This run uses the ASAP7 PDK with modified .lib files. The gates' delay, capacitance and power values were changed, so the results differ from those of the original ASAP7. The other PDK files (.lef, .gds, wire RC) are unchanged.

`config.mk`:
```
export PLATFORM = asap7
export DESIGN_NAME = fetch_unit_flat
export DESIGN_NICKNAME = d
export VERILOG_FILES = /design/src/rtl/cpu_pkg.sv /design/src/rtl/fetch_unit_if.sv /design/src/rtl/fetch_unit_if_id_reg.sv /design/src/rtl/fetch_unit.sv /design/src/flat_wrapper.sv
export SDC_FILE = /design/constraint.sdc
export NUM_CORES = 1
export LEC_CHECK = 0
export ABC_AREA = 1
export BUFFER_PORTS_ARGS = -buffer_cell BUFx2_ASAP7_75t_R
export CAP_MARGIN = 20
export CORE_AREA = 0.5 0.5 12.9 13.1
export CORNER = TC
export DETAILED_ROUTE_END_ITERATION = 8
export DIE_AREA = 0 0 13.4 13.6
export SETUP_SLACK_MARGIN = 5.0
export SYNTH_ARGS = -nofsm -noshare
export SYNTH_HDL_FRONTEND = slang
export SYNTH_SLANG_ARGS = --single-unit
export TC_NLDM_LIB_FILES = /design/modified/asap7sc7p5t_AO_RVT_TT_nldm_211120.lib /design/modified/asap7sc7p5t_INVBUF_RVT_TT_nldm_220122.lib /design/modified/asap7sc7p5t_OA_RVT_TT_nldm_211120.lib /design/modified/asap7sc7p5t_SIMPLE_RVT_TT_nldm_211120.lib /design/modified/asap7sc7p5t_SEQ_RVT_TT_nldm_220123.lib
```
`constraint.sdc`:
```
# times in ps, capacitances in fF
create_clock -name clk -period 540 [get_ports clk]
set_input_delay 27 -clock clk [delete_from_list [all_inputs] [get_ports clk]]
set_output_delay 27 -clock clk [all_outputs]
set_load 1 [all_outputs]
```
`src/rtl/cpu_pkg.sv`:
```
// Shared definitions for the 16-bit pipelined CPU: widths, the bubble
// encoding, opcode constants and the fetch-stage state enum.
package cpu_pkg;

  localparam int PC_W    = 16;
  localparam int INSTR_W = 16;
  localparam int OP_W    = 4;

  // Opcode 4'b1000 decodes to all-zero controls, so a bubble is never HALT.
  localparam logic [INSTR_W-1:0] NOP_INSTR = 16'h8000;

  localparam logic [OP_W-1:0] OP_HALT = 4'b0000;
  localparam logic [OP_W-1:0] OP_ANDI = 4'b0001;
  localparam logic [OP_W-1:0] OP_ORI  = 4'b0010;
  localparam logic [OP_W-1:0] OP_BGT  = 4'b0100;
  localparam logic [OP_W-1:0] OP_BLT  = 4'b0101;
  localparam logic [OP_W-1:0] OP_BEQ  = 4'b0110;
  localparam logic [OP_W-1:0] OP_JMP  = 4'b0111;
  localparam logic [OP_W-1:0] OP_LBU  = 4'b1010;
  localparam logic [OP_W-1:0] OP_SB   = 4'b1011;
  localparam logic [OP_W-1:0] OP_LW   = 4'b1100;
  localparam logic [OP_W-1:0] OP_SW   = 4'b1101;
  localparam logic [OP_W-1:0] OP_A    = 4'b1111;

  typedef enum logic {
    RUN    = 1'b0,
    HALTED = 1'b1
  } fetch_state_t;

endpackage

```
`src/rtl/fetch_unit_if.sv`:
```
// Instruction-memory bus between the fetch stage (master) and the memory
// (slave). The memory is read combinationally: imem_rdata reflects
// imem_addr in the same cycle; there is no valid/ready handshake.
interface fetch_unit_if #(
  parameter int PC_W    = 16,
  parameter int INSTR_W = 16
);
  logic [PC_W-1:0]    imem_addr;
  logic [INSTR_W-1:0] imem_rdata;

  modport master (output imem_addr, input imem_rdata);
  modport slave  (input imem_addr, output imem_rdata);
endinterface

```
`src/rtl/fetch_unit_if_id_reg.sv`:
```
// IF/ID pipeline register. Priority: reset, bubble, load, otherwise hold.
// A bubble replaces the instruction with NOP_INSTR and clears valid while
// the pc fields keep their previous values.
module if_id_reg
  import cpu_pkg::*;
#(
  parameter int PC_W    = cpu_pkg::PC_W,
  parameter int INSTR_W = cpu_pkg::INSTR_W
) (
  input  logic               clk,
  input  logic               reset,
  input  logic               i_load,
  input  logic               i_bubble,
  input  logic [INSTR_W-1:0] i_instr,
  input  logic [PC_W-1:0]    i_pc,
  input  logic [PC_W-1:0]    i_pc_next,
  output logic [INSTR_W-1:0] o_instr,
  output logic [PC_W-1:0]    o_pc,
  output logic [PC_W-1:0]    o_pc_next,
  output logic               o_valid
);

  logic [INSTR_W-1:0] r_instr;
  logic [PC_W-1:0]    r_pc;
  logic [PC_W-1:0]    r_pc_next;
  logic               r_valid;

  // Register update: reset, bubble insertion, normal load or hold.
  always_ff @(posedge clk) begin
    if (!reset) begin
      r_instr   <= NOP_INSTR[INSTR_W-1:0];
      r_pc      <= '0;
      r_pc_next <= '0;
      r_valid   <= 1'b0;
    end else if (i_bubble) begin
      r_instr   <= NOP_INSTR[INSTR_W-1:0];
      r_valid   <= 1'b0;
    end else if (i_load) begin
      r_instr   <= i_instr;
      r_pc      <= i_pc;
      r_pc_next <= i_pc_next;
      r_valid   <= 1'b1;
    end
  end

  assign o_instr   = r_instr;
  assign o_pc      = r_pc;
  assign o_pc_next = r_pc_next;
  assign o_valid   = r_valid;

endmodule

```
`src/rtl/fetch_unit.sv`:
```
// Instruction-fetch stage: owns the PC and next-PC selection, drives the
// instruction memory, and feeds the IF/ID register. Halt is terminal
// until reset. if_id_valid marks a real instruction (0 = bubble).
module fetch_unit
  import cpu_pkg::*;
#(
  parameter int              PC_W      = cpu_pkg::PC_W,
  parameter int              INSTR_W   = cpu_pkg::INSTR_W,
  parameter logic [PC_W-1:0] PC_INC    = 16'd2,
  parameter logic [PC_W-1:0] RESET_PC  = 16'h0000
) (
  input  logic               clk,
  input  logic               reset,
  input  logic               stall,
  input  logic               pc_op,
  input  logic               b_jmp,
  input  logic [PC_W-1:0]    branch_target,
  input  logic [PC_W-1:0]    jump_target,
  input  logic               if_flush,
  input  logic               halt,
  fetch_unit_if.master       imem,
  output logic [INSTR_W-1:0] if_id_instr,
  output logic [PC_W-1:0]    if_id_pc,
  output logic [PC_W-1:0]    if_id_pc_next,
  output logic               if_id_valid,
  output logic [3:0]         opcode,
  output logic               halted,
  output fetch_state_t       dbg_state
);

  fetch_state_t    r_state;
  logic [PC_W-1:0] r_pc;
  logic            r_halted;

  logic [PC_W-1:0] w_pc_inc;
  logic [PC_W-1:0] w_target;
  logic            w_load;
  logic            w_bubble;

  // Wraps modulo 2^PC_W by construction.
  assign w_pc_inc = r_pc + PC_INC;
  assign w_target = b_jmp ? branch_target : jump_target;

  // IF/ID control in priority order: halt, redirect, flush, stall, fetch.
  // A redirect ignores stall; in HALTED the register simply holds.
  always_comb begin
    w_load   = 1'b0;
    w_bubble = 1'b0;
    if (r_state == RUN) begin
      if (halt) begin
        w_bubble = 1'b1;
      end else if (pc_op) begin
        if (if_flush) w_bubble = 1'b1;
        else          w_load   = 1'b1;
      end else if (if_flush) begin
        w_bubble = 1'b1;
      end else if (!stall) begin
        w_load = 1'b1;
      end
    end
  end

  // Fetch FSM: state, PC and the registered halted flag.
  always_ff @(posedge clk) begin
    if (!reset) begin
      r_state  <= RUN;
      r_pc     <= RESET_PC;
      r_halted <= 1'b0;
    end else begin
      case (r_state)
        RUN: begin
          if (halt) begin
            r_state  <= HALTED;
            r_halted <= 1'b1;
          end else if (pc_op) begin
            r_pc <= w_target;
          end else if (!stall) begin
            // Covers both plain fetch and flush-without-stall.
            r_pc <= w_pc_inc;
          end
        end
        HALTED: begin
          r_state  <= HALTED;
          r_halted <= 1'b1;
        end
        default: begin
          r_state  <= RUN;
          r_halted <= 1'b0;
        end
      endcase
    end
  end

  if_id_reg #(
    .PC_W    (PC_W),
    .INSTR_W (INSTR_W)
  ) u_if_id_reg (
    .clk       (clk),
    .reset     (reset),
    .i_load    (w_load),
    .i_bubble  (w_bubble),
    .i_instr   (imem.imem_rdata),
    .i_pc      (r_pc),
    .i_pc_next (w_pc_inc),
    .o_instr   (if_id_instr),
    .o_pc      (if_id_pc),
    .o_pc_next (if_id_pc_next),
    .o_valid   (if_id_valid)
  );

  assign imem.imem_addr = r_pc;
  assign opcode         = if_id_instr[INSTR_W-1 -: 4];
  assign halted         = r_halted;
  assign dbg_state      = r_state;

endmodule

```
`src/flat_wrapper.sv`:
```
// flat-port wrapper written by rule: the top's interface ports become plain ports
module fetch_unit_flat import cpu_pkg::*;
#(
  parameter int              PC_W      = cpu_pkg::PC_W,
  parameter int              INSTR_W   = cpu_pkg::INSTR_W,
  parameter logic [PC_W-1:0] PC_INC    = 16'd2,
  parameter logic [PC_W-1:0] RESET_PC  = 16'h0000
)
  (clk, reset, stall, pc_op, b_jmp, branch_target, jump_target, if_flush, halt, if_id_instr, if_id_pc, if_id_pc_next, if_id_valid, opcode, halted, dbg_state, imem_imem_addr, imem_imem_rdata);
  fetch_unit_if #(.PC_W(PC_W), .INSTR_W(INSTR_W)) imem_i ();
  input  logic clk;
  input  logic reset;
  input  logic stall;
  input  logic pc_op;
  input  logic b_jmp;
  input  logic [PC_W-1:0] branch_target;
  input  logic [PC_W-1:0] jump_target;
  input  logic if_flush;
  input  logic halt;
  output logic [INSTR_W-1:0] if_id_instr;
  output logic [PC_W-1:0] if_id_pc;
  output logic [PC_W-1:0] if_id_pc_next;
  output logic if_id_valid;
  output logic [3:0] opcode;
  output logic halted;
  output fetch_state_t dbg_state;
  output wire logic [$bits(imem_i.imem_addr)-1:0] imem_imem_addr;
  input wire logic [$bits(imem_i.imem_rdata)-1:0] imem_imem_rdata;
  assign imem_imem_addr = imem_i.imem_addr;
  assign imem_i.imem_rdata = imem_imem_rdata;
  fetch_unit #(.PC_W(PC_W), .INSTR_W(INSTR_W), .PC_INC(PC_INC), .RESET_PC(RESET_PC)) u_core (.clk(clk), .reset(reset), .stall(stall), .pc_op(pc_op), .b_jmp(b_jmp), .branch_target(branch_target), .jump_target(jump_target), .if_flush(if_flush), .halt(halt), .imem(imem_i), .if_id_instr(if_id_instr), .if_id_pc(if_id_pc), .if_id_pc_next(if_id_pc_next), .if_id_valid(if_id_valid), .opcode(opcode), .halted(halted), .dbg_state(dbg_state));
endmodule
```
`asap7_excerpts/config.mk`:
```
# From asap7/config.mk (excerpt)
# A value set with ?= is a default, which the design's own settings replace.
export DONT_USE_CELLS          = *x1p*_ASAP7* *xp*_ASAP7*
export DONT_USE_CELLS          += SDF* ICG*
export PLACE_DENSITY ?= 0.60
export MIN_ROUTING_LAYER       ?= M2
export MIN_CLK_ROUTING_LAYER   ?= M4
export MAX_ROUTING_LAYER       ?= M7
```
`asap7_excerpts/tech.lef`:
```
# From asap7/lef/asap7_tech_1x_201209.lef (excerpt)
LAYER M2
  TYPE ROUTING ;
  DIRECTION HORIZONTAL ;
  WIDTH 0.018 ;
  PITCH 0.045 0.036 ;
END M2
LAYER M3
  TYPE ROUTING ;
  DIRECTION VERTICAL ;
  PITCH 0.036 ;
  WIDTH 0.018 ;
END M3
LAYER M4
  TYPE ROUTING ;
  DIRECTION HORIZONTAL ;
  PITCH 0.048 ;
  WIDTH 0.024 ;
END M4
LAYER M5
  TYPE ROUTING ;
  DIRECTION VERTICAL ;
  PITCH 0.048 ;
  WIDTH 0.024 ;
END M5
LAYER M6
  TYPE ROUTING ;
  DIRECTION HORIZONTAL ;
  PITCH 0.064 ;
  WIDTH 0.032 ;
END M6
LAYER M7
  TYPE ROUTING ;
  DIRECTION VERTICAL ;
  PITCH 0.064 ;
  WIDTH 0.032 ;
  TYPE ROUTING ;
  DIRECTION VERTICAL ;
END M7
# From asap7/lef/asap7sc7p5t_28_R_1x_220121a.lef (excerpt)
SITE asap7sc7p5t
  CLASS CORE ;
  SIZE 0.054 BY 0.270 ;
END asap7sc7p5t
```
`asap7_excerpts/setRC.tcl`:
```
# From asap7/setRC.tcl (excerpt)
# Resistance in kohm and capacitance in fF, per um of wire. Final timing uses extracted values instead.
set_layer_rc -layer M2 -resistance 4.62311E-02 -capacitance 1.84542E-01
set_layer_rc -layer M3 -resistance 3.63251E-02 -capacitance 1.53955E-01
set_layer_rc -layer M4 -resistance 2.03083E-02 -capacitance 1.89434E-01
set_layer_rc -layer M5 -resistance 1.93005E-02 -capacitance 1.71593E-01
set_layer_rc -layer M6 -resistance 1.18619E-02 -capacitance 1.76146E-01
set_layer_rc -layer M7 -resistance 1.25311E-02 -capacitance 1.47030E-01
set_wire_rc -signal -resistance 3.23151E-02 -capacitance 1.73323E-01
set_wire_rc -clock -resistance 5.13971E-02 -capacitance 1.44549E-01
```
`asap7_excerpts/modified/cells.lib`:
```
/* modified .lib (not the original values) */
/* Excerpt of the modified library that the flow read. Cells: for some kinds of gate, the type with
   the most instances after synthesis of the first run. It also covers part of the worst setup path
   after synthesis of the first run. Some of that path's arcs have their delay table, with only the
   index points near the path's slews and loads. Further tables are examples, with their first few
   index points only. All files have the units and conditions of the first. Other cells, attributes
   and tables are omitted. */
/* /design/modified/asap7sc7p5t_AO_RVT_TT_nldm_211120.lib (modified) */
library (asap7sc7p5t_AO_RVT_TT_nldm_211120) {
  delay_model : table_lookup;
  capacitive_load_unit (1,ff);
  leakage_power_unit : "1pW";
  time_unit : "1ps";
  voltage_unit : "1V";
  nom_voltage : 0.7;
  lu_table_template (delay_template_7x7_x1) {
    variable_1 : input_net_transition;
    variable_2 : total_output_net_capacitance;
  }
  power_lut_template (power_template_7x7_x1) {
    variable_1 : input_transition_time;
    variable_2 : total_output_net_capacitance;
  }
  cell (AO21x1_ASAP7_75t_R) {
    area : 0.08748;
    leakage_power () {
      value : 103.133;
    }
    pin (Y) {
      direction : output;
      function : "(A1 * A2) + (B)";
      internal_power () {
        related_pin : "B";
        when : "(!A1 * !A2)";
        rise_power (power_template_7x7_x1) {
          index_1 ("5, 10");
          index_2 ("0.72, 1.44");
          values ( \
            "0.0990506, 0.103023", \
            "0.0949738, 0.0987223" \
          );
        }
      }
    }
    pin (A1) {
      direction : input;
      capacitance : 0.606067;
    }
    pin (A2) {
      direction : input;
      capacitance : 0.621322;
    }
    pin (B) {
      direction : input;
      capacitance : 0.622103;
    }
  }
  cell (AOI21x1_ASAP7_75t_R) {
    area : 0.11664;
    pin (Y) {
      direction : output;
      function : "(!A1 * !B) + (!A2 * !B)";
      timing () {
        related_pin : "A2";
        timing_sense : negative_unate;
        timing_type : combinational;
        cell_fall (delay_template_7x7_x1) {
          index_1 ("20, 40");
          index_2 ("0.36, 0.72");
          values ( \
            "8.90872, 10.0877", \
            "11.2804, 12.7703" \
          );
        }
      }
    }
    pin (A1) {
      direction : input;
      capacitance : 1.21265;
    }
    pin (A2) {
      direction : input;
      capacitance : 1.04999;
    }
    pin (B) {
      direction : input;
      capacitance : 1.23646;
    }
  }
}
/* /design/modified/asap7sc7p5t_INVBUF_RVT_TT_nldm_220122.lib (modified) */
library (asap7sc7p5t_INVBUF_RVT_TT_nldm_211120) {
  lu_table_template (delay_template_7x7_x1) {
    variable_1 : input_net_transition;
    variable_2 : total_output_net_capacitance;
  }
  power_lut_template (power_template_7x7_x1) {
    variable_1 : input_transition_time;
    variable_2 : total_output_net_capacitance;
  }
  cell (BUFx12f_ASAP7_75t_R) {
    area : 0.26244;
    pin (Y) {
      direction : output;
      function : "A";
      timing () {
        related_pin : "A";
        timing_sense : positive_unate;
        timing_type : combinational;
        cell_rise (delay_template_7x7_x1) {
          index_1 ("20, 40");
          index_2 ("11.52, 23.04");
          values ( \
            "37.3389, 44.7266", \
            "45.4319, 52.969" \
          );
        }
      }
    }
    pin (A) {
      direction : input;
      capacitance : 2.22574;
    }
  }
  cell (BUFx2_ASAP7_75t_R) {
    area : 0.0729;
    leakage_power () {
      value : 109.141;
    }
    pin (Y) {
      direction : output;
      function : "A";
    }
    pin (A) {
      direction : input;
      capacitance : 0.507565;
    }
  }
  cell (INVx1_ASAP7_75t_R) {
    area : 0.04374;
    leakage_power () {
      value : 33.7648;
    }
    pin (Y) {
      direction : output;
      function : "!A";
      timing () {
        related_pin : "A";
        timing_sense : negative_unate;
        timing_type : combinational;
        cell_rise (delay_template_7x7_x1) {
          index_1 ("10, 20");
          index_2 ("0.72, 1.44");
          values ( \
            "14.7889, 19.747", \
            "19.7084, 25.9566" \
          );
        }
      }
      internal_power () {
        related_pin : "A";
        rise_power (power_template_7x7_x1) {
          index_1 ("5, 10, 20");
          index_2 ("0.72, 1.44, 2.88");
          values ( \
            "0.142244, 0.145966, 0.14848", \
            "0.135997, 0.139508, 0.140584", \
            "0.133807, 0.136027, 0.140439" \
          );
        }
      }
    }
    pin (A) {
      direction : input;
      capacitance : 0.619928;
    }
  }
}
/* /design/modified/asap7sc7p5t_OA_RVT_TT_nldm_211120.lib (modified) */
library (asap7sc7p5t_OA_RVT_TT_nldm_211120) {
  lu_table_template (delay_template_7x7_x1) {
    variable_1 : input_net_transition;
    variable_2 : total_output_net_capacitance;
  }
  cell (OAI21x1_ASAP7_75t_R) {
    area : 0.11664;
    leakage_power () {
      value : 130.279;
    }
    pin (Y) {
      direction : output;
      function : "(!A1 * !A2) + (!B)";
      timing () {
        related_pin : "A1";
        timing_sense : negative_unate;
        timing_type : combinational;
        cell_rise (delay_template_7x7_x1) {
          index_1 ("5, 10, 20");
          index_2 ("0.72, 1.44, 2.88");
          values ( \
            "18.2869, 23.3311, 33.3418", \
            "20.972, 26.0668, 36.1407", \
            "26.5415, 31.9007, 42.0097" \
          );
        }
      }
    }
    pin (A1) {
      direction : input;
      capacitance : 1.07903;
    }
    pin (A2) {
      direction : input;
      capacitance : 0.923922;
    }
    pin (B) {
      direction : input;
      capacitance : 1.21317;
    }
  }
}
/* /design/modified/asap7sc7p5t_SIMPLE_RVT_TT_nldm_211120.lib (modified) */
library (asap7sc7p5t_SIMPLE_RVT_TT_nldm_211120) {
  lu_table_template (delay_template_7x7_x1) {
    variable_1 : input_net_transition;
    variable_2 : total_output_net_capacitance;
  }
  cell (AND2x2_ASAP7_75t_R) {
    area : 0.08748;
    leakage_power () {
      value : 98.8588;
    }
    pin (Y) {
      direction : output;
      function : "(A * B)";
    }
    pin (A) {
      direction : input;
      capacitance : 0.521992;
    }
    pin (B) {
      direction : input;
      capacitance : 0.568428;
    }
  }
  cell (AND2x4_ASAP7_75t_R) {
    area : 0.1458;
    pin (Y) {
      direction : output;
      function : "(A * B)";
      timing () {
        related_pin : "B";
        timing_sense : positive_unate;
        timing_type : combinational;
        cell_fall (delay_template_7x7_x1) {
          index_1 ("20, 40");
          index_2 ("2.88, 5.76, 11.52");
          values ( \
            "23.1136, 26.1112, 31.1246", \
            "29.3125, 32.3722, 37.5899" \
          );
        }
      }
    }
    pin (A) {
      direction : input;
      capacitance : 1.10465;
    }
    pin (B) {
      direction : input;
      capacitance : 1.06533;
    }
  }
  cell (NAND2x1_ASAP7_75t_R) {
    area : 0.08748;
    leakage_power () {
      value : 104.921;
    }
    pin (Y) {
      direction : output;
      function : "(!A) + (!B)";
    }
    pin (A) {
      direction : input;
      capacitance : 1.21793;
    }
    pin (B) {
      direction : input;
      capacitance : 1.21811;
    }
  }
  cell (NAND2x2_ASAP7_75t_R) {
    area : 0.1458;
    pin (Y) {
      direction : output;
      function : "(!A) + (!B)";
      timing () {
        related_pin : "A";
        timing_sense : negative_unate;
        timing_type : combinational;
        cell_rise (delay_template_7x7_x1) {
          index_1 ("40, 80");
          index_2 ("2.88, 5.76");
          values ( \
            "40.4534, 51.3378", \
            "55.4901, 70.1541" \
          );
        }
      }
    }
    pin (A) {
      direction : input;
      capacitance : 2.36412;
    }
    pin (B) {
      direction : input;
      capacitance : 2.50861;
    }
  }
  cell (NOR2x1_ASAP7_75t_R) {
    area : 0.08748;
    leakage_power () {
      value : 51.6996;
    }
    pin (Y) {
      direction : output;
      function : "(!A * !B)";
      timing () {
        related_pin : "A";
        timing_sense : negative_unate;
        timing_type : combinational;
        cell_rise (delay_template_7x7_x1) {
          index_1 ("5, 10, 20");
          index_2 ("0.72, 1.44, 2.88");
          values ( \
            "13.1046, 17.066, 24.8702", \
            "15.2276, 19.2204, 27.0651", \
            "18.5984, 23.0413, 30.9281" \
          );
        }
      }
    }
    pin (A) {
      direction : input;
      capacitance : 0.941278;
    }
    pin (B) {
      direction : input;
      capacitance : 0.956149;
    }
  }
  cell (OR3x1_ASAP7_75t_R) {
    area : 0.08748;
    leakage_power () {
      value : 94.835;
    }
    pin (Y) {
      direction : output;
      function : "(A) + (B) + (C)";
      timing () {
        related_pin : "A";
        timing_sense : positive_unate;
        timing_type : combinational;
        cell_rise (delay_template_7x7_x1) {
          index_1 ("5, 10");
          index_2 ("0.72, 1.44, 2.88");
          values ( \
            "20.8884, 25.693, 34.8237", \
            "23.5192, 28.3148, 37.4599" \
          );
        }
      }
    }
    pin (A) {
      direction : input;
      capacitance : 0.727556;
    }
    pin (B) {
      direction : input;
      capacitance : 0.680266;
    }
    pin (C) {
      direction : input;
      capacitance : 0.680618;
    }
  }
  cell (XOR2x2_ASAP7_75t_R) {
    area : 0.16038;
    leakage_power () {
      value : 270.403;
    }
    pin (Y) {
      direction : output;
      function : "(A * !B) + (!A * B)";
      timing () {
        related_pin : "A";
        timing_sense : positive_unate;
        timing_type : combinational;
        when : "!B";
        cell_rise (delay_template_7x7_x1) {
          index_1 ("5, 10");
          index_2 ("1.44, 2.88, 5.76");
          values ( \
            "27.1009, 31.697, 39.5741", \
            "28.5201, 33.1131, 40.9901" \
          );
        }
      }
    }
    pin (A) {
      direction : input;
      capacitance : 0.966879;
    }
    pin (B) {
      direction : input;
      capacitance : 1.02063;
    }
  }
}
/* /design/modified/asap7sc7p5t_SEQ_RVT_TT_nldm_220123.lib (modified) */
library (asap7sc7p5t_SEQ_RVT_TT_nldm_220123) {
  lu_table_template (delay_template_7x7) {
    variable_1 : input_net_transition;
    variable_2 : total_output_net_capacitance;
  }
  power_lut_template (passive_power_template_7x1) {
    variable_1 : input_transition_time;
  }
  cell (DFFHQNx1_ASAP7_75t_R) {
    area : 0.2916;
    leakage_power () {
      value : 277.982;
    }
    pin (QN) {
      direction : output;
      function : "IQN";
      timing () {
        related_pin : "CLK";
        timing_sense : non_unate;
        timing_type : rising_edge;
        cell_fall (delay_template_7x7) {
          index_1 ("5, 10");
          index_2 ("2.88, 5.76");
          values ( \
            "80.7545, 97.7785", \
            "83.1358, 100.16" \
          );
        }
      }
    }
    pin (CLK) {
      direction : input;
      capacitance : 0.50322;
      internal_power () {
        when : "(!D * !QN)";
        fall_power (passive_power_template_7x1) {
          index_1 ("5, 10, 20");
          values ( \
            "0.499238, 0.496252, 0.49112" \
          );
        }
      }
    }
    pin (D) {
      direction : input;
      capacitance : 0.592351;
    }
    ff (IQN,IQNN) {
      clocked_on : "CLK";
      next_state : "!D";
    }
  }
}
```
Results with the modified .lib:
# --- Cells and area after synthesis of the first run, for the excerpt's cell types ---
synth_cell_usage:
  columns: ["lib_cell", "count", "total_area_um2"]
  rows:
  - ["INVx1", 83, 3.630]
  - ["AO21x1", 71, 6.211]
  - ["DFFHQNx1", 66, 19.246]
  - ["AOI21x1", 65, 7.582]
  - ["AND2x2", 26, 2.274]
  - ["NOR2x1", 21, 1.837]
  - ["BUFx2", 17, 1.239]
  - ["NAND2x1", 11, 0.962]
  - ["BUFx12f", 7, 1.837]
  - ["XOR2x2", 6, 0.962]
  - ["OAI21x1", 6, 0.700]
  - ["NAND2x2", 4, 0.583]
  - ["AND2x4", 1, 0.146]
  - ["OR3x1", 1, 0.087]
  - ["other types (14)", 47, 5.642]
  - ["total", 432, 52.940]

# --- Slew, load and delay along the worst setup path after synthesis of the first run ---
# Ideal clock, no wire load.
synth_path_start:
  path_type: "flip-flop to flip-flop"
  launch_clock_arrival_ps: 0.0
synth_path_arcs:
  columns: ["lib_cell", "pins", "edge_in_out", "in_slew_ps", "output_load_fF", "arc_delay_ps"]
  rows:
  - ["DFFHQNx1", "CLK -> QN", "rise -> fall", 0.0, 3.46, 81.8]
  - ["NAND2x2", "A -> Y", "fall -> rise", 53.0, 4.01, 50.1]
  - ["AOI21x1", "B -> Y", "rise -> fall", 54.5, 1.66, 19.1]
  - ["AND2x4", "B -> Y", "fall -> fall", 21.8, 6.36, 27.2]
  - ["INVx4", "A -> Y", "fall -> rise", 16.5, 3.37, 18.3]
  - ["BUFx12f", "A -> Y", "rise -> rise", 20.4, 12.35, 38.0]
  - ["AOI21x1", "A2 -> Y", "rise -> fall", 24.3, 0.62, 10.3]
  - ["INVx1", "A -> Y", "fall -> rise", 16.5, 0.62, 17.1]
  - ["AO21x1", "B -> Y", "rise -> rise", 18.4, 0.59, 16.1]
synth_path_end:
  arrival_time_ps: 278.1
  required_ps: 512.5
  setup_slack_ps: 234.4

Results with the modified .lib:
==> flow_summary.json, run 1 <==
{
  "stdcell_count": 728,
  "layout_min_cycle_time_ps": 510,
  "ir_drop_mv": 1.32,
  "cts_buffers": 9,
  "synth.distinct_cells": 28,
  "critical-path-top-delay-family": "simple AND/OR/NAND/NOR gates",
  "die_h_um": 13.6,
  "synth_warnings": 1,
  "slew_viol_final": 0,
  "crit_path_end_kind": "flop",
  "max-cap-violations": 0,
  "p_sw_frac": 0.321,
  "hp-class": "in -> reg",
  "cp-startpoint": "u_core.dbg_state$_SDFF_PN0_",
  "path_cells": "NAND2x2, AOI21x1, AND2x4, INVx5, NOR2x1, AOI211x1",
  "max_freq_ghz": 1.96,
  "finalCritPeriodShare": 0.945,
  "clock_power_share": 0.336,
  "cts_root_buffer": "BUFx4",
  "r2r_cells": 6,
  "crit_slowest_cell": "INVx5",
  "r2r-start": "u_core.dbg_state$_SDFF_PN0_",
  "vias": 4135,
  "slew_headroom": 0.345,
  "finClkSkew_ps": 8.34,
  "cp_max_fo": 47,
  "tns_ps": 0,
  "grt_pass1_vias": 4185,
  "die_w_um": 13.4,
  "outcome": "complete, no violations",
  "comb_power_share": 0.236,
  "dr.pass1.iters": 3,
  "cts_buffer_depth": 2,
  "cp.required_ps": 629,
  "p_leak_uw": 0.0546,
  "worstReg2RegEnd": "u_core.u_if_id_reg.o_pc_next[7]$_SDFFE_PN0P_",
  "start_util": 0.346,
  "wirelength_um": 1130,
  "drt_iter0_markers": 59,
  "port_buffers": 125,
  "io_pins": 126,
  "syn_area_sq_um": 52.9,
  "syn_inst": 432,
  "post-cts-setup-buffers": 0,
  "hold_viol": 0,
  "grt_max_degree": 48,
  "p_per_area_nw_per_um2": 4740,
  "drtAntennaViolNets": 0,
  "ys_ff_latch": 66,
  "wire_per_inst_um": 1.55,
  "synth_ff_type": "DFFHQNx1",
  "core_area_sq_um": 153,
  "path_buf_inv": 1,
  "start_kind": "flop",
  "p_seq_frac": 0.427,
  "power.switching_uw": 106,
  "grt_pass1_wl_um": 1870,
  "timing.hold.ws_ps": 7.18,
  "cts_htree_levels": 3,
  "place.gp.congestion": 0.550,
  "diodes": 0,
  "clkSlewWorstSetupHoldPaths_ps": 41,
  "tightest_slew_ps": 210,
  "clock-sinks": 66,
  "critPathKind": "reg -> reg",
  "cp_slowest_stage_delay_ps": 120,
  "overflow": 0,
  "dpl.hpwl_um": 843,
  "dp.cells": 618,
  "drcViolationCount": 0,
  "fillers": 832,
  "drive_gt1_frac": 0.461,
  "p_int_uw": 225,
  "ys_seq_area_frac": 0.364,
  "placementRows": 46,
  "cp.depth": 6,
  "rsz0062_at_grt": "no",
  "arrival_ps": 600,
  "grt_usage": 0.0811,
  "syn-num-nets": 487,
  "syn_to_final_growth_pct": 32.1,
  "cts_tree": "built",
  "syn_avg_cell_area_sq_um": 0.123,
  "dieArea_sq_um": 182,
  "setup_viol": 0,
  "layout.nets": 686,
  "routed_via_density": 5.68,
  "crit_path_end": "u_core.u_if_id_reg.o_pc_next[7]$_SDFFE_PN0P_",
  "synthArstFlopShare": 0,
  "ff2ff_setup_slack_ps": 30,
  "insertion_delay_ps": 111
}
[worst min-delay path, cell delays in order]
cell,delay (ps)
BUFx2,60
AOI21x1,18
BUFx2,30
AOI21x1,9
[how the worst min path moves through the flow]
| stage | endpoint | slack, ps | cells past startpoint | start |
|---|---|---|---|---|
| global route | u_core.u_if_id_reg.o_instr[2]$_SDFFE_PP0P_ | 1 | 6 | imem_imem_rdata[2] |
| global placement | u_core.u_if_id_reg.o_instr[15]$_SDFFE_PP1P_ | 58 | 2 | imem_imem_rdata[15] |
| floorplan | u_core.u_if_id_reg.o_instr[15]$_SDFFE_PP1P_ | 30 | 1 | imem_imem_rdata[15] |
| CTS | u_core.imem.imem_addr[6]$_SDFFE_PN0P_ | 1 | 4 | pc_op |
| detailed placement | u_core.u_if_id_reg.o_instr[15]$_SDFFE_PP1P_ | 59 | 2 | imem_imem_rdata[15] |
| finish | u_core.imem.imem_addr[6]$_SDFFE_PN0P_ | 7 | 4 | pc_op |
[per-layer routing]
metal / wire, um / vias to the layer above / global-route usage
M7: 0 / - / 0
M6: 0 / 0 / 0
M5: 53 / 0 / 0.0356
M4: 76 / 70 / 0.0231
M3: 529 / 198 / 0.158
M2: 469 / 2105 / 0.179
M1: - / 1762 / -
[cell usage after synthesis, types with 2 or more instances]
library cell | n | area (sq um)
OAI21x1 | 6 | 0.700
AND2x2 | 26 | 2.27
AOI21x1 | 65 | 7.58
BUFx6f | 2 | 0.292
AOI221x1 | 3 | 0.612
BUFx2 | 17 | 1.24
OA21x2 | 5 | 0.510
BUFx12f | 7 | 1.84
AND3x1 | 9 | 0.787
NOR2x1 | 21 | 1.84
NAND2x1 | 11 | 0.962
NAND2x2 | 4 | 0.583
INVx1 | 83 | 3.63
AOI211x1 | 8 | 1.40
DFFHQNx1 | 66 | 19.2
BUFx3 | 7 | 0.612
XOR2x2 | 6 | 0.962
AO31x2 | 2 | 0.467
AO21x1 | 71 | 6.21
INVx2 | 5 | 0.292
[repair_timing]
action / in CTS / in global routing
endpoints found under the setup margin: 0 / 3
resized for setup: 0 / 1
endpoints found under the hold margin: 43 / 1
hold buffers: 93 / 1
[state kept, by name, summed over array words and instances (netlist names)]
name	count
u_core.u_if_id_reg.o_pc_next	15
u_core.u_if_id_reg.o_pc	16
u_core.u_if_id_reg.o_valid	1
u_core.halted	1
u_core.imem.imem_addr	16
u_core.u_if_id_reg.o_instr	16
u_core.dbg_state	1
[placed cells by master (no fill, tap or decap), drive strengths merged]
| cell type | count |
|---|---|
| BUF | 233 |
| INV | 95 |
| AO21 | 72 |
| DFFHQN | 66 |
| AOI21 | 65 |
| AND2 | 27 |
| NOR2 | 21 |
| NAND2 | 15 |
| AND3 | 9 |
| AOI211 | 8 |
| XOR2 | 6 |
| OAI21 | 6 |
| OA21 | 5 |
| AOI221 | 3 |
| AO31 | 2 |
| XNOR2 | 1 |
| OA22 | 1 |
| OR3 | 1 |
[power by group through the flow]
stage | Clock (uW) | Combinational [uW] | Sequential [uW]
finish | 112 | 78.3 | 142
global route | 119 | 83.0 | 142
CTS | 114 | 78.6 | 142
detailed placement | 0 | 68.0 | 148
global placement | 0 | 67.5 | 148
floorplan | 0 | 55.3 | 146
[area by class of cell]
cell class / count / area [sq um] / area share
Multi-Input combinational cell: 242 / 25.5 / 0.365
Sequential cell: 66 / 19.2 / 0.275
Timing Repair Buffer: 221 / 16.2 / 0.232
Inverter: 91 / 4.21 / 0.0603
Tap cell: 92 / 2.68 / 0.0384
Clock buffer: 12 / 1.68 / 0.0240
Clock inverter: 4 / 0.365 / 0.00521
[per-stage QoR]
stage / utilization / setup slack [ps] / area (sq um) / power [uW]
after floorplan: - / 234 / 52.9 / 201
after global placement: 0.399 / 54.2 / 61.0 / 215
after detailed placement: 0.399 / 45.0 / 61.0 / 216
after CTS: 0.457 / 27.0 / 69.8 / 334
after global routing: 0.457 / 9.63 / 69.9 / 345
final: 0.457 / 29.6 / 69.9 / 331
[logic make-up (layout without fill, tap and decap cells)]
group / Yosys count / count (layout) / synth area share
AO/OA/AOI/OAI: 162 / 162 / 0.335
buffers and inverters: 124 / 328 / 0.154
XOR/XNOR: 7 / 7 / 0.0212
AND/OR/NAND/NOR: 73 / 73 / 0.126
flip-flops: 66 / 66 / 0.364
No activity file was read; power rests on OpenSTA's default activity.
==> run 2: changes to the inputs <==
Settings changed: HOLD_SLACK_MARGIN set to 5.0, PLACE_DENSITY set to 0.65.
Results with the modified .lib:
==> run 2 against run 1 <==
  * Power shrank 4.2%
  * Register-to-register slack gained 10 ps
  * Wire length shrank 2.2%
  * Clock power shrank 13%
  * Critical path type unchanged
==> flow_summary.json, run 2 (synthesis gave the netlist of run 1 again) <==
{
  "drive_gt1_frac": 0.461,
  "final-seq-area_sq_um": 19.2,
  "cts_buffers": 9,
  "tightest_slew_ps": 204,
  "dpl.hpwl_um": 829,
  "finalWorstSetupSlack_ps": 39.6,
  "drt_iter0_markers": 25,
  "hold_viol": 0,
  "outcome": "complete, no violations",
  "start_util": 0.346,
  "tns_ps": 0,
  "slew_headroom": 0.362,
  "dr.pass1.iters": 2,
  "max-cap-violations": 0,
  "routed_via_density": 5.67,
  "layout.nets": 686,
  "critPathKind": "reg -> reg",
  "finClkSkew_ps": 6.63,
  "rsz0062_at_grt": "no",
  "fillers": 806,
  "grt_usage": 0.0787,
  "arrival_ps": 588,
  "diodes": 0,
  "post_cts_resized": 0,
  "die_w_um": 13.4,
  "dr.max_layer_used": "M5",
  "multi_input_area_sq_um": 25.5,
  "p_seq_frac": 0.447,
  "stdcell_area_sq_um": 69.6,
  "power.switching_uw": 99.1,
  "grt_pass1_wl_um": 1840,
  "vias": 4130,
  "wire_per_inst_um": 1.52,
  "die_h_um": 13.6,
  "crit_path_end_kind": "flop",
  "place.gp.congestion": 0.559,
  "p_sw_frac": 0.312,
  "timing.hold.ws_ps": 10.7,
  "syn_to_final_growth_pct": 31.6,
  "wirelength_um": 1100,
  "placed_area_sq_um": 61.2,
  "cp_max_fo": 43,
  "setup_viol": 0,
  "cts_root_buffer": "BUFx4",
  "grt_max_degree": 44,
  "hp-class": "in -> reg",
  "m3WireLength_um": 521,
  "dp.cells": 620,
  "placementRows": 46,
  "cts_tree": "built",
  "drtAntennaViolNets": 0,
  "overflow": 0,
  "ir_drop_mv": 1.11,
  "p_leak_uw": 0.0543,
  "cts_htree_levels": 3,
  "drt-m2-wl_um": 456,
  "dieArea_sq_um": 182,
  "m4_length_um": 73,
  "cp.required_ps": 628,
  "comb_power_share": 0.247,
  "mostFrequentLayoutCells": "BUFx2 (220), INVx1 (82), AO21x1 (71), DFFHQNx1 (66), AOI21x1 (65)",
  "layout_min_cycle_time_ps": 500,
  "port_buffers": 125,
  "clkSlewWorstSetupHoldPaths_ps": 36,
  "clock-sinks": 66,
  "clock_power_share": 0.306,
  "drcViolationCount": 0,
  "insertion_delay_ps": 107,
  "stdcell_count": 728,
  "slew_viol_final": 0,
  "io_pins": 126,
  "p_per_area_nw_per_um2": 4560,
  "core_area_sq_um": 153,
  "finalCritPeriodShare": 0.927,
  "p_int_uw": 218,
  "grt_pass1_vias": 4177,
  "max_freq_ghz": 2.00,
  "layout_commonest_cell": "BUFx2",
  "start_kind": "flop",
  "place_ws_ps": 32.2,
  "cts_buffer_depth": 2
}
run 2: final timing paths:
path	slack, ps	end	depth (start not counted)	startpoint
max	40	u_core.u_if_id_reg.o_pc[9]$_SDFFE_PN0P_	6	u_core.dbg_state$_SDFF_PN0_
min	11	u_core.imem.imem_addr[9]$_SDFFE_PN0P_	5	pc_op
max reg2reg	40	u_core.u_if_id_reg.o_pc[9]$_SDFFE_PN0P_	6	u_core.dbg_state$_SDFF_PN0_
min reg2reg	67	u_core.u_if_id_reg.o_instr[14]$_SDFFE_PP0P_	1	u_core.u_if_id_reg.o_instr[14]$_SDFFE_PP0P_
run 2: repair_timing:
item / CTS / global route
hold endpoints to repair: 43 / 1
setup buffers: 0 / 0
hold buffers: 91 / 1
run 2: power by group through the flow:
stage | Combinational [uW] | Clock [uW] | Sequential, uW
2_1_floorplan | 55.3 | 0 | 146
3_3_place_gp | 67.7 | 0 | 148
3_5_place_dp | 68.2 | 0 | 148
4_1_cts | 78.6 | 99.5 | 142
5_1_grt | 83.1 | 104 | 142
6_report | 78.3 | 97.3 | 142
run 2: metal layers:
layer  global-route usage  up-vias
M7                      0        -
M6                      0        0
M5                 0.0291        0
M4                 0.0240       72
M3                  0.156      188
M2                  0.173     2108
M1                      -     1762
run 2: final cells by class:
| cell class | count | area share |
|---|---|---|
| Inverter | 91 | 0.0603 |
| Clock inverter | 1 | 0.00105 |
| Clock buffer | 15 | 0.0243 |
| Timing Repair Buffer | 221 | 0.233 |
| Tap cell | 92 | 0.0385 |
| Multi-Input combinational cell | 242 | 0.367 |
| Sequential cell | 66 | 0.276 |
run 2: worst max-delay path: stages, from the launching register on:
cell	delay (ps)
DFFHQNx1	99
NAND2x2	34
AOI21x1	44
AND2x4	67
INVx4	122
BUFx6f	88
AOI21x1	16
run 2: per-stage QoR:
step / utilization / power (uW)
2_1_floorplan: - / 201
3_3_place_gp: 0.400 / 215
3_5_place_dp: 0.400 / 216
4_1_cts: 0.455 / 320
5_1_grt: 0.455 / 329
6_report: 0.455 / 317
==> run 3: changes to the inputs <==
Settings changed: ABC_AREA 1 to unset, CORE_AREA 0.5 0.5 12.9 13.1 to 0.5 0.5 12.5 12.7, DIE_AREA 0 0 13.4 13.6 to 0 0 13 13.2.
Results with the modified .lib:
==> run 3 against run 2 <==
  * Cell count shrank 7.8%
  * Largest power group unchanged
  * Critical path depth is the same
  * Clock-buffer cell count unchanged
  * Final area is 6.7% lower
  * Hold slack improved by 0.24 ps
  * Critical path type unchanged
  * Non-clock buffer count shrank 40
  * Die area shrank 5.8%
  * Power rose by 3.0%
  * Wire length up 8.3%
  * Sequential cell count unchanged
  * Clock power is 32% higher
==> flow_summary.json, run 3 <==
{
  "path_cells": "OR5x1, BUFx3, OR4x1, NAND2x1, AND3x1, OA21x2",
  "slew_viol_final": 0,
  "crit_slowest_cell": "DFFHQNx1",
  "layout_min_cycle_time_ps": 467,
  "placed_area_sq_um": 59.3,
  "m4_length_um": 132,
  "drt_iter0_markers": 86,
  "outcome": "complete, no violations",
  "grt_pass1_vias": 3925,
  "start_util": 0.342,
  "diodes": 0,
  "syn-num-nets": 478,
  "crit_path_end_kind": "flop",
  "synth_top_area_share": 0.388,
  "core_area_sq_um": 145,
  "layout_commonest_cell": "BUFx2",
  "rsz0062_at_grt": "no",
  "start_kind": "flop",
  "hp-class": "in -> reg",
  "drive_gt1_frac": 0.499,
  "syn_avg_cell_area_sq_um": 0.117,
  "yosys.area.top_type": "DFFHQNx1",
  "post-cts-setup-buffers": 0,
  "cp.required_ps": 630,
  "ys_ff_latch": 66,
  "grt_pass1_wl_um": 1870,
  "cts_tree": "built",
  "synth_warnings": 1,
  "cts_buffers": 9,
  "routed_via_density": 6.42,
  "synth_most_common_cell": "INVx1",
  "overflow": 0,
  "drcViolationCount": 0,
  "p_int_uw": 235,
  "timing.hold.ws_ps": 10.9,
  "tightest_slew_ps": 144,
  "wire_per_inst_um": 1.78,
  "dieArea_sq_um": 172,
  "synthArstFlopShare": 0,
  "synth.distinct_cells": 24,
  "syn_inst": 423,
  "io_pins": 126,
  "dpl.hpwl_um": 902,
  "grt_max_degree": 30,
  "cp_slowest_stage_delay_ps": 101,
  "cp_max_fo": 7,
  "die_h_um": 13.2,
  "setup_viol": 0,
  "fin_util": 0.448,
  "arrival_ps": 557,
  "max-cap-violations": 0,
  "final-seq-area_sq_um": 19.2,
  "drt-m2-wl_um": 469,
  "p_sw_frac": 0.280,
  "stdcell_area_sq_um": 65.0,
  "fillers": 759,
  "place.gp.congestion": 0.573,
  "mostFrequentLayoutCells": "BUFx2 (170), INVx1 (76), DFFHQNx1 (66), OR3x1 (48), OA211x2 (39)",
  "p_per_area_nw_per_um2": 5030,
  "syn_to_final_growth_pct": 31.2,
  "die_w_um": 13,
  "max_freq_ghz": 2.14,
  "path_buf_inv": 1,
  "critical-path-top-delay-family": "simple AND/OR/NAND/NOR gates",
  "dr.pass1.iters": 4,
  "netlist_top_cells_area": "DFFHQNx1 (39%), OA211x2 (9.2%), OR3x1 (8.5%)",
  "syn_area_sq_um": 49.5,
  "clkSlewWorstSetupHoldPaths_ps": 38,
  "hold_viol": 0,
  "wirelength_um": 1200,
  "comb_power_share": 0.193,
  "cts_root_buffer": "BUFx4",
  "vias": 4310,
  "finClkSkew_ps": 6.47,
  "power.switching_uw": 91.5,
  "cts_buffer_depth": 2,
  "p_leak_uw": 0.0570,
  "ir_drop_mv": 1.15,
  "cts_htree_levels": 3,
  "clock-sinks": 66,
  "placementRows": 45,
  "multi_input_area_sq_um": 23.9,
  "slew_headroom": 0.551,
  "cts_hold_buf": 42,
  "p_seq_frac": 0.416,
  "drtAntennaViolNets": 0,
  "critPathKind": "reg -> reg",
  "tns_ps": 0,
  "synth_commonest_cells": "INVx1 (76), DFFHQNx1 (66), OR3x1 (48)",
  "layout.nets": 631,
  "finalWorstSetupSlack_ps": 72.8,
  "clock_power_share": 0.390,
  "port_buffers": 125,
  "grt_usage": 0.0863,
  "synth_ff_type": "DFFHQNx1",
  "m3WireLength_um": 548,
  "finalCritPeriodShare": 0.865,
  "place_ws_ps": 81.7,
  "insertion_delay_ps": 108,
  "ys_seq_area_frac": 0.388,
  "post_cts_resized": 0
}
-- run 3: changes by cell type after synthesis, moves of 8 or more --
| cell | previous run | this run |
|---|---|---|
| AND4x1 | 0 | 10 |
| AO21x1 | 71 | 36 |
| AO32x1 | 0 | 10 |
| AOI211x1 | 8 | 0 |
| AOI21x1 | 65 | 4 |
| BUFx2 | 17 | 36 |
| NOR2x1 | 21 | 5 |
| OA211x2 | 0 | 39 |
| OA21x2 | 5 | 13 |
| OR3x1 | 1 | 48 |
-- run 3: logic make-up (layout without fill, tap and decap cells) --
| kind of cell | count (synthesis) | after routing | synth area share |
|---|---|---|---|
| AO/OA/AOI/OAI | 105 | 105 | 0.225 |
| XOR/XNOR | 6 | 6 | 0.0194 |
| buffers and inverters | 115 | 273 | 0.129 |
| flip-flops | 66 | 66 | 0.388 |
| AND/OR/NAND/NOR | 131 | 131 | 0.238 |
-- run 3: worst reg2reg max path, stage by stage, from the launching register on --
cell and delay [ps]:
DFFHQNx1 101, OR5x1 93, BUFx3 58, OR4x1 90, NAND2x1 33, AND3x1 32, OA21x2 42
-- run 3: final cells by class --
type | instances | share of cell area
clock inverter | 1 | 0.00112
timing repair buffer | 181 | 0.207
inverter | 76 | 0.0511
clock buffer | 15 | 0.0368
multi-input combinational | 242 | 0.368
tap | 90 | 0.0404
sequential | 66 | 0.296
-- run 3: metrics by stage --
stage | power (uW) | instances
CTS | 328 | 669
finish | 327 | 671
global placement | 200 | 611
floorplan | 184 | 423
global route | 337 | 671
detailed placement | 200 | 611
-- run 3: power by group through the flow --
stage | logic [uW] | registers, uW | clock network [uW]
floorplan | 43.0 | 141 | 0
global placement | 58.2 | 142 | 0
detailed placement | 58.5 | 142 | 0
CTS | 63.3 | 136 | 129
global route | 66.8 | 136 | 134
finish | 63.2 | 136 | 128
-- run 3: layer usage --
metal | track usage | vias to the layer above | part of all wire
M3 | 0.159 | 279 | 0.46
M5 | 0.0317 | 0 | 0.038
M6 | 0 | 0 | 0
M7 | 0 | - | 0
M2 | 0.203 | 2232 | 0.39
M1 | - | 1735 | -
M4 | 0.0309 | 64 | 0.11
-- run 3: final timing paths --
path / startpoint / endpoint / slack [ps] / cells past startpoint
worst min-delay path: branch_target[0] / u_core.imem.imem_addr[0]$_SDFFE_PN0P_ / 11 / 5
worst min register to register: u_core.u_if_id_reg.o_pc_next[7]$_SDFFE_PN0P_ / u_core.u_if_id_reg.o_pc_next[7]$_SDFFE_PN0P_ / 89 / 2
worst max register to register: u_core.imem.imem_addr[2]$_SDFFE_PN0P_ / u_core.u_if_id_reg.o_pc_next[11]$_SDFFE_PN0P_ / 73 / 6
worst max-delay path: u_core.imem.imem_addr[2]$_SDFFE_PN0P_ / u_core.u_if_id_reg.o_pc_next[11]$_SDFFE_PN0P_ / 73 / 6
